===== src/rtl/collision_pkg.sv =====
// Types, constants and the overlap test shared by the collision checker.
//   collision_box_t : box relative to a sprite origin (x, y, width, height)
//   abs_box_t       : box in absolute 12-bit signed screen coordinates
//   state_t         : checker FSM states
//   boxes_overlap() : strict axis-aligned overlap, empty boxes never overlap
package collision_pkg;

  localparam int DEFAULT_TREX_BOX_COUNT = 6;

  typedef struct packed {
    logic [9:0] x;
    logic [9:0] y;
    logic [9:0] width;
    logic [9:0] height;
  } collision_box_t;

  typedef struct packed {
    logic signed [11:0] x;
    logic signed [11:0] y;
    logic signed [11:0] w;
    logic signed [11:0] h;
  } abs_box_t;

  typedef enum logic [1:0] {
    ST_IDLE,
    ST_OUTER,
    ST_INNER,
    ST_DONE
  } state_t;

  // Edges that merely touch (a.x + a.w == b.x) do not count as overlap.
  function automatic logic boxes_overlap(input abs_box_t a, input abs_box_t b);
    logic non_empty;
    logic x_ov;
    logic y_ov;
    non_empty = (a.w != 12'sd0) && (a.h != 12'sd0) &&
                (b.w != 12'sd0) && (b.h != 12'sd0);
    x_ov = ($signed(a.x) < $signed(b.x + b.w)) && ($signed(b.x) < $signed(a.x + a.w));
    y_ov = ($signed(a.y) < $signed(b.y + b.h)) && ($signed(b.y) < $signed(a.y + a.h));
    return non_empty && x_ov && y_ov;
  endfunction

endpackage : collision_pkg


===== src/rtl/collision_checker_box_overlap.sv =====
// Combinational overlap test between two absolute boxes.
//   a, b : boxes in absolute screen coordinates
//   hit  : 1 when the boxes strictly overlap
module box_overlap
  import collision_pkg::*;
(
  input  abs_box_t a,
  input  abs_box_t b,
  output logic     hit
);

  assign hit = boxes_overlap(a, b);

endmodule : box_overlap


===== config.mk =====
export PLATFORM = asap7
export DESIGN_NAME = box_overlap
export DESIGN_NICKNAME = d
export VERILOG_FILES = /design/src/rtl/collision_pkg.sv /design/src/rtl/collision_checker_box_overlap.sv
export SDC_FILE = /design/constraint.sdc
export NUM_CORES = 1
export LEC_CHECK = 0
export ABC_CLOCK_PERIOD_IN_PS = 370
export BUFFER_PORTS_ARGS = -buffer_cell BUFx2_ASAP7_75t_R
export CORE_ASPECT_RATIO = 1.1
export CORE_MARGIN = 2
export CORE_UTILIZATION = 36
export CORNER = BC
export DETAILED_ROUTE_END_ITERATION = 7
export PLACE_DENSITY = 0.55
export SLEW_MARGIN = 20
export SYNTH_ARGS = -nofsm -noshare
export SYNTH_HDL_FRONTEND = slang
export SYNTH_SLANG_ARGS = --single-unit

===== constraint.sdc =====
# times in ps, capacitances in fF
create_clock -name vclk -period 370
set_input_delay 18.5 -clock vclk [all_inputs]
set_output_delay 18.5 -clock vclk [all_outputs]
set_load 2 [all_outputs]

==> summary.md, run 1 <==
| Metric | Value |
|---|---|
| Io pins | 97 |
| Max_cap viols | 0 |
| Slew Viols, Final | 0 |
| Leakage | 0.0394 uW |
| Avg WL per Cell | 2.12 um |
| Initial core utilization | 0.369 |
| Crit-path cells | BUFx2 > NAND2x1 > FAx1 > INVx1 > AO211x2 > AO32x1 > AO22x1 > AO222x2 > OA211x2 > OA222x2 > OR4x1 > NAND3x1 > AND4x2 > BUFx2 |
| Final Util | 0.437 |
| ANT nets after route | 0 |
| Largest net degree at the start of global routing | 10 |
| Net count reported at finish | between 500 and 600 |
| Cell internal pwr | 195 uW |
| Yosys cell types | 44 |
| Synth top cells by count | XNOR2x2, AND2x2, XOR2x2 |
| Port buffer count | 97 |
| Switching Share | 0.413 |
| CP most frequent cell | BUFx2 |
| Max-Slew Margin vs Limit | 0.861 |
| Post-CTS setup buffers | 0 |
| Min Clock Period, post-route | 340 ps |
| Drt drc | 0 |
| GRT Total Usage | 0.0564 |
| Sequential share of the synthesized area | 0 |
| Sequential cell area | 0 um^2 |
| Worst min-delay path class | input pin to primary output |
| Synth area leaders | XNOR2x2, XOR2x2, MAJx2, AND2x2, AO21x1 |
| FFs & Latches | 0 |
| Unrepaired setup endpoints after global routing | false |
| GRT Residual Overflow | 0 |
| Mapped Nets | 489 |
| Ys Warns | 1 |
| Pre-CTS setup slack | slightly below 30 ps |
| CTS resizes | 0 |
| Mapped cell area | around 48 um^2 |
| Post-synth top area cell | XNOR2x2 |
| Fillcell total | 726 |
| Final Hold Vio Count | 0 |
| DIE AREA | 242 um^2 |
| Gate count of the mapped netlist | 391 |
| Clock Power Share | 0 |
| Kind of critical path | input pin to primary output |
| CP max-delay cell | FAx1 |
| Pwr dens | 5840 nW/um^2 |
| CP Data Required Time | between 300 and 400 ps |
| Finished Layout Cells | about 570 |
| Critical-path maximum fanout | 5 |
| Gate power share | 1.000 |
| Total number of vias | 4132 |
| Number of clock buffers in the layout | 0 |
| Layout cell share with drive strength beyond 1 | 0.662 |
| Syn avg cell area | 0.123 um^2 |
| Vias in the first global route | between 3000 and 4000 |
| Worst vdd ir | roughly 1.7 mV |
| Average vias per placed instance | approximately 7.3 |
| Detailed Route WL | 1.20 mm |
| Worst Path Arrival | 322 ps |
| Final WS setup | 30.0 ps |
| First-pass GRT wire length | 1.89 mm |
| Count leader, synth | XNOR2x2 |
| Period utilization | 0.919 |
| Cell count after placement | 567 |
| CORE AREA | 130 um^2 |
| Yosys top cell area share | 0.143 |
| Sw power | 137 uW |
| Hold bufs inserted after CTS | 0 |
| Initial drt markers | 58 |
| Hold Worst Slack | 96.0 ps |
| Critical Path Max Stage Delay | 38 ps |
| Final HPWL DP | roughly 1.1 mm |
| Startpoint types | input pin |
| Area Overhead vs Synth | 18.3% |
| Routability cong. | 0.543 |
| Fmax | 2.94 GHz |
| Status | complete, no violations |
| First-pass iteration count of the detailed router | 3 |
| Area of the multi-input gates | 46.5 um^2 |
| Die Ht | ~16 um |
| Die Wd | 15.0 um |
| Row Count | 44 |
| Reg power frac | 0 |
| Worst Tran Pin Value | 44.6 ps |
| Setup TNS | 0 ps |
| Final setup vio count | 0 |
| Antenna diode count | 0 |
| Critical Path Sink Type | primary output |
## through the flow
step | area [um^2] | total power (uW)
floorplan | 48.1 | 272
global placement | 56.9 | 331
detailed placement | 56.9 | 333
CTS | 56.9 | 334
global route | 56.9 | 346
finish | 56.9 | 332
## critical path, delay by kind of cell
family	cells	cell delay, ps
compound gates	6	135
simple gates	4	83
buf+inv	3	45
fa+ha+maj	1	38
## area by class of cell
cell class / instances / share of cell area
inverters: 17 / 0.0131
well taps: 88 / 0.0451
repair buffers: 97 / 0.124
multi-input cells: 365 / 0.817
## routing by layer
| layer | up-vias | wire (um) | GRT usage |
|---|---|---|---|
| M1 | 1636 | - | - |
| M6 | 0 | 0 | 0 |
| M5 | 0 | 70 | 0.0162 |
| M7 | - | 0 | 0 |
| M3 | 216 | 515 | 0.105 |
| M2 | 2229 | 513 | 0.138 |
| M4 | 51 | 103 | 0.0135 |
## final timing paths
kind / startpoint / to / cells past startpoint
max: b[12] / hit / 14
min: a[47] / hit / 5
## power groups by stage
stage,combinational (uW),sequential (uW),clock (uW)
after global routing,346,0,0
after global placement,331,0,0
after floorplan,272,0,0
after CTS,334,0,0
final,332,0,0
after detailed placement,333,0,0
## cells by family after synthesis
kind of cell               share of synthesized area
buffers and inverters                         0.0331
and+or+nand+nor                                0.240
AOI/OAI and AO/OA                              0.341
adders and majority gates                     0.0822
xor gates and xnor gates                       0.303
## cell usage in the layout (no fill, tap or decap), types with 2 or more instances in the layout
| master | count |
|---|---|
| NAND3x1 | 5 |
| AND2x2 | 37 |
| XOR2x2 | 37 |
| AO21x1 | 35 |
| OA22x2 | 7 |
| NOR2x1 | 9 |
| AO211x2 | 2 |
| AOI21x1 | 2 |
| AO222x2 | 3 |
| OA21x2 | 11 |
| FAx1 | 2 |
| AND4x1 | 2 |
| OA211x2 | 8 |
| AO21x2 | 2 |
| AO22x1 | 7 |
| OR4x1 | 5 |
| OA31x2 | 7 |
| XNOR2x1 | 10 |
| AO31x2 | 6 |
| OR5x1 | 10 |
| AND3x1 | 10 |
| AO32x1 | 4 |
| AO221x1 | 16 |
| OA222x2 | 3 |
| OAI21x1 | 4 |
| MAJx2 | 27 |
| XNOR2x2 | 43 |
| NAND2x1 | 11 |
| INVx1 | 17 |
| OR2x2 | 22 |
| BUFx2 | 97 |
| OR3x1 | 8 |
No activity file was read; power rests on OpenSTA's default activity.
==> run 2: changes to the inputs <==
--- a/config.mk
+++ b/config.mk
@@ -7,12 +7,15 @@
 export LEC_CHECK = 0
 export ABC_CLOCK_PERIOD_IN_PS = 370
 export BUFFER_PORTS_ARGS = -buffer_cell BUFx2_ASAP7_75t_R
+export CELL_PAD_IN_SITES_DETAIL_PLACEMENT = 1
+export CELL_PAD_IN_SITES_GLOBAL_PLACEMENT = 1
 export CORE_ASPECT_RATIO = 1.1
 export CORE_MARGIN = 2
 export CORE_UTILIZATION = 36
 export CORNER = BC
 export DETAILED_ROUTE_END_ITERATION = 7
-export PLACE_DENSITY = 0.55
+export MAX_ROUTING_LAYER = M5
+export PLACE_DENSITY_LB_ADDON = 0.1
 export SLEW_MARGIN = 20
 export SYNTH_ARGS = -nofsm -noshare
 export SYNTH_HDL_FRONTEND = slang
==> summary.md, run 2 (same netlist as run 1, synthesis figures left out) <==
| Metric | Value |
|---|---|
| GRT Total Usage | 0.0799 (+0.0235) |
| Cell internal pwr | 195 uW (about the same) |
| CP max-delay cell | FAx1 |
| WHS Path Cells | 5 (unchanged) |
| Startpoint types | input pin |
| Max-Slew Margin vs Limit | 0.866 (+0.00543) |
| Final HPWL DP | 1.18 mm (+9.3%) |
| CP Data Required Time | 352 ps (about the same) |
| Hold Worst Slack | 95.6 ps (-0.421 ps) |
| Setup TNS | 0 ps (unchanged) |
| Row Count | 44 (unchanged) |
| First-pass iteration count of the detailed router | 4 (+1) |
| Crit path depth | 14 (unchanged) |
| Switching Share | 0.416 (+0.00300) |
| Final setup vio count | 0 (unchanged) |
| Initial drt markers | 74 (+28%) |
| Average vias per placed instance | 7.20 (-1.2%) |
| Reg power frac | 0 (unchanged) |
| Pwr dens | 5870 nW/um^2 (+0.52%) |
| Most frequent cells in the layout | BUFx2, XNOR2x2, XOR2x2, AND2x2, AO21x1 |
| Most common cell after layout, fill and taps aside | BUFx2 |
| Worst min-delay path class | input pin to primary output |
| Critical Path Sink Type | primary output |
| Detail Route M4 WL | 91 um (-12%) |
| Avg WL per Cell | 2.29 um (+8.2%) |
| Hold bufs inserted after CTS | 0 (unchanged) |
| Worst vdd ir | 1.56 mV (-7.9%) |
| Worst setup startpoint | b[36] |
| Critical Path Max Stage Delay | 38 ps (about the same) |
| Buf/Inv on CP | 3 (unchanged) |
| Area Overhead vs Synth | 18.3% (unchanged) |
| Net count reported at finish | 579 (unchanged) |
| CORE AREA | 130 um^2 (unchanged) |
| Clock Power Share | 0 (unchanged) |
| Gate power share | 1.000 (about the same) |
| Post-CTS setup buffers | 0 (unchanged) |
| FFs & Latches | 0 (unchanged) |
| Antenna diode count | 0 (unchanged) |
| Leakage | 0.0394 uW (unchanged) |
| Final Hold Vio Count | 0 (unchanged) |
| Status | complete, no violations |
| Highest metal used | M5 |
| Sequential cell area | 0 um^2 (unchanged) |
| Period utilization | 0.919 (about the same) |
| Fillcell total | 892 (+23%) |
| CP most frequent cell | BUFx2 |
| Vias in the first global route | 4179 (+8.9%) |
| Min Clock Period, post-route | 340 ps (+0.0724 ps) |
| Number of clock buffers in the layout | 0 (unchanged) |
| Die Wd | 15.0 um (unchanged) |
| Routability cong. | 0.559 (+2.9%) |
| ANT nets after route | 0 (unchanged) |
| Die Ht | 16.1 um (unchanged) |
| Layout cell share with drive strength beyond 1 | 0.662 (unchanged) |
| Worst Path Arrival | 322 ps (about the same) |
| Port buffer count | 97 (unchanged) |
| CP top delay family | compound AO/OA/AOI/OAI gates |
| Worst Tran Pin Value | 42.9 ps (-1.74 ps) |
| Area of the multi-input gates | 46.5 um^2 (unchanged) |
| Detailed Route WL | 1.30 mm (+8.2%) |
| Sw power | 139 uW (+1.3%) |
| Setup crit end | hit |
| Largest net degree at the start of global routing | 10 (unchanged) |
| Unrepaired setup endpoints after global routing | false |
| Fmax | 2.94 GHz (about the same) |
| DR WL M3 | 667 um (+30%) |
| Drt drc | 0 (unchanged) |
| Initial core utilization | 0.369 (unchanged) |
| Critical-path maximum fanout | 6 (+1) |
| Io pins | 97 (unchanged) |
| Max_cap viols | 0 (unchanged) |
| DIE AREA | 242 um^2 (unchanged) |
| CTS resizes | 0 (unchanged) |
| Total number of vias | 4081 (-1.2%) |
| M2 WL | 451 um (-12%) |
| Kind of critical path | input pin to primary output |
| Crit-path cells | BUFx2 > NAND2x1 > FAx1 > INVx1 > AO211x2 > AO32x1 > AO22x1 > AO222x2 > OA211x2 > OA222x2 > OR4x1 > NAND3x1 > AND4x2 > BUFx2 |
| GRT Residual Overflow | 0 (unchanged) |
| Slew Viols, Final | 0 (unchanged) |
| First-pass GRT wire length | 2.00 mm (+5.8%) |
run 2: worst min path at each step:
stage	start	to
finish	a[47]	hit
global route	a[47]	hit
CTS	a[47]	hit
detailed placement	a[47]	hit
global placement	a[47]	hit
floorplan	a[47]	hit
run 2: power by group through the flow:
stage,combinational (uW),sequential (uW),clock [uW]
final,334,0,0
after global routing,348,0,0
after CTS,336,0,0
after detailed placement,335,0,0
after global placement,334,0,0
after floorplan,272,0,0
run 2: cell type report:
cell class / count / area share
inverters: 17 / 0.0131
multi-input cells: 365 / 0.817
well taps: 88 / 0.0451
repair buffers: 97 / 0.124
run 2: metrics by stage:
stage | utilization | instances | total power, uW | instance area, um^2 | setup slack (ps)
2_1_floorplan | - | 391 | 272 | 48.1 | 77.0
3_3_place_gp | 0.437 | 567 | 334 | 56.9 | 31.0
3_5_place_dp | 0.437 | 567 | 335 | 56.9 | 28.7
4_1_cts | 0.437 | 567 | 336 | 56.9 | 27.4
5_1_grt | 0.437 | 567 | 348 | 56.9 | 19.9
6_report | 0.437 | 567 | 334 | 56.9 | 29.9
run 2: per-layer routing:
layer | track usage | up-vias
M1 | - | 1629
M6 | - | 0
M3 | 0.139 | 147
M5 | 0.0220 | 0
M7 | - | -
M4 | 0.0198 | 54
M2 | 0.114 | 2251
==> run 3: changes to the inputs <==
--- a/config.mk
+++ b/config.mk
@@ -7,15 +7,12 @@
 export LEC_CHECK = 0
 export ABC_CLOCK_PERIOD_IN_PS = 370
 export BUFFER_PORTS_ARGS = -buffer_cell BUFx2_ASAP7_75t_R
-export CELL_PAD_IN_SITES_DETAIL_PLACEMENT = 1
-export CELL_PAD_IN_SITES_GLOBAL_PLACEMENT = 1
+export CAP_MARGIN = 10
 export CORE_ASPECT_RATIO = 1.1
 export CORE_MARGIN = 2
 export CORE_UTILIZATION = 36
 export CORNER = BC
 export DETAILED_ROUTE_END_ITERATION = 7
-export MAX_ROUTING_LAYER = M5
-export PLACE_DENSITY_LB_ADDON = 0.1
 export SLEW_MARGIN = 20
 export SYNTH_ARGS = -nofsm -noshare
 export SYNTH_HDL_FRONTEND = slang
==> summary.md, run 3 (same netlist as run 1, synthesis figures left out) <==
| Metric | Value |
|---|---|
| Gate power share | 1.000 (about the same) |
| Sequential cell area | 0 um^2 (unchanged) |
| First-pass GRT wire length | 1.84 mm (-8.3%) |
| Initial drt markers | 92 (+24%) |
| Critical Path Sink Type | primary output |
| Die Ht | 16.1 um (unchanged) |
| Post-place instance area | 56.9 um^2 (unchanged) |
| Final setup vio count | 0 (unchanged) |
| Max-Slew Margin vs Limit | 0.864 (-0.00205) |
| Initial core utilization | 0.369 (unchanged) |
| ANT nets after route | 0 (unchanged) |
| Most frequent cells in the layout | BUFx2, XNOR2x2, XOR2x2, AND2x2, AO21x1 |
| Drt drc | 0 (unchanged) |
| Finished Layout Cells | 567 (unchanged) |
| Worst Path Arrival | 321 ps (about the same) |
| Most common cell after layout, fill and taps aside | BUFx2 |
| Setup TNS | 0 ps (unchanged) |
| Fmax | 2.95 GHz (+0.32%) |
| Largest net degree at the start of global routing | 10 (unchanged) |
| Final HPWL DP | 1.07 mm (-9.1%) |
| Max_cap viols | 0 (unchanged) |
| Net count reported at finish | 579 (unchanged) |
| Clock Power Share | 0 (unchanged) |
| First-pass iteration count of the detailed router | 4 (unchanged) |
| Final WS setup | 31.0 ps (+1.09 ps) |
| Worst Hold End | hit |
| Port buffer count | 97 (unchanged) |
| Period utilization | 0.916 (-0.00294) |
| Worst Tran Pin Value | 43.5 ps (+0.657 ps) |
| Final Hold Vio Count | 0 (unchanged) |
| Detail Route M4 WL | 94 um (+3.3%) |
| Number of clock buffers in the layout | 0 (unchanged) |
| Area Overhead vs Synth | 18.3% (unchanged) |
| DR WL M3 | 494 um (-26%) |
| DIE AREA | 242 um^2 (unchanged) |
| Routability cong. | 0.541 (-3.2%) |
| Status | complete, no violations |
| Post-CTS setup buffers | 0 (unchanged) |
| Io pins | 97 (unchanged) |
| Post-Layout Inst Area | 56.9 um^2 (unchanged) |
| Row Count | 44 (unchanged) |
| Average vias per placed instance | 7.17 (-0.34%) |
| Detailed Route WL | 1.19 mm (-8.7%) |
| Worst min-delay path class | input pin to primary output |
| Worst vdd ir | 1.77 mV (+13%) |
| Antenna diode count | 0 (unchanged) |
| Hold bufs inserted after CTS | 0 (unchanged) |
| FFs & Latches | 0 (unchanged) |
| GRT Total Usage | 0.0550 (-0.0248) |
| Kind of critical path | input pin to primary output |
| Slew Viols, Final | 0 (unchanged) |
| CP Data Required Time | 352 ps (about the same) |
| Min Clock Period, post-route | 339 ps (-1.09 ps) |
| Reg power frac | 0 (unchanged) |
| Die Wd | 15.0 um (unchanged) |
| Cell internal pwr | 195 uW (about the same) |
| Leakage | 0.0394 uW (unchanged) |
| Critical-path maximum fanout | 6 (unchanged) |
| Hold Worst Slack | 95.0 ps (-0.599 ps) |
| GRT Residual Overflow | 0 (unchanged) |
| Sw power | 136 uW (-1.9%) |
| M2 WL | 519 um (+15%) |
| Avg WL per Cell | 2.09 um (-8.7%) |
| Cell count after placement | 567 (unchanged) |
| Startpoint types | input pin |
| Total number of vias | 4067 (-0.34%) |
| Fillcell total | 738 (-17%) |
| Pre-CTS setup slack | 30.9 ps (+2.22 ps) |
| CTS resizes | 0 (unchanged) |
| Area of the multi-input gates | 46.5 um^2 (unchanged) |
| Unrepaired setup endpoints after global routing | false |
| WHS Path Cells | 5 (unchanged) |
| CORE AREA | 130 um^2 (unchanged) |
| Switching Share | 0.411 (-0.00467) |
| HP Start | a[47] |
| Vias in the first global route | 3768 (-9.8%) |
| Layout cell share with drive strength beyond 1 | 0.662 (unchanged) |
| Pwr dens | 5820 nW/um^2 (-0.82%) |
## run 3: cell counts in the layout (fill, tap and decap cells not counted)
Identical to the previous run, type by type.
## run 3: worst max-delay path by stage
stage,from,end,slack [ps],depth (start not counted)
2_1_floorplan,b[12],hit,77,12
3_3_place_gp,b[36],hit,33,14
3_5_place_dp,b[36],hit,31,14
4_1_cts,b[36],hit,30,14
5_1_grt,b[36],hit,21,14
6_report,b[36],hit,31,14
## run 3: routing by layer
layer / track usage / share of wire
M2: 0.137 / 0.44
M3: 0.0975 / 0.42
M4: 0.0133 / 0.079
M5: 0.0204 / 0.066
M6: 0 / 0
M7: 0 / 0
## run 3: area by class of cell
class	instances	share of cell area
multi-input cells	365	0.817
well taps	88	0.0451
inverters	17	0.0131
repair buffers	97	0.124
## run 3: power groups by stage
stage               registers (uW)  clock network, uW  logic (uW)
finish                           0                  0         331
floorplan                        0                  0         272
detailed placement               0                  0         331
global placement                 0                  0         330
CTS                              0                  0         332
global route                     0                  0         344
## run 3: critical path: stages
cell     delay (ps)
BUFx2            18
NAND2x1          14
FAx1             38
INVx1            12
AO211x2          18
AO32x1           22
AO22x1           19
AO222x2          29
OA211x2          25
OA222x2          22
OR4x1            28
NAND3x1          14
AND4x2           26
BUFx2            16
## run 3: stage by stage
| step | power (uW) | util |
|---|---|---|
| floorplan | 272 | - |
| global placement | 330 | 0.437 |
| detailed placement | 331 | 0.437 |
| CTS | 332 | 0.437 |
| global route | 344 | 0.437 |
| finish | 331 | 0.437 |
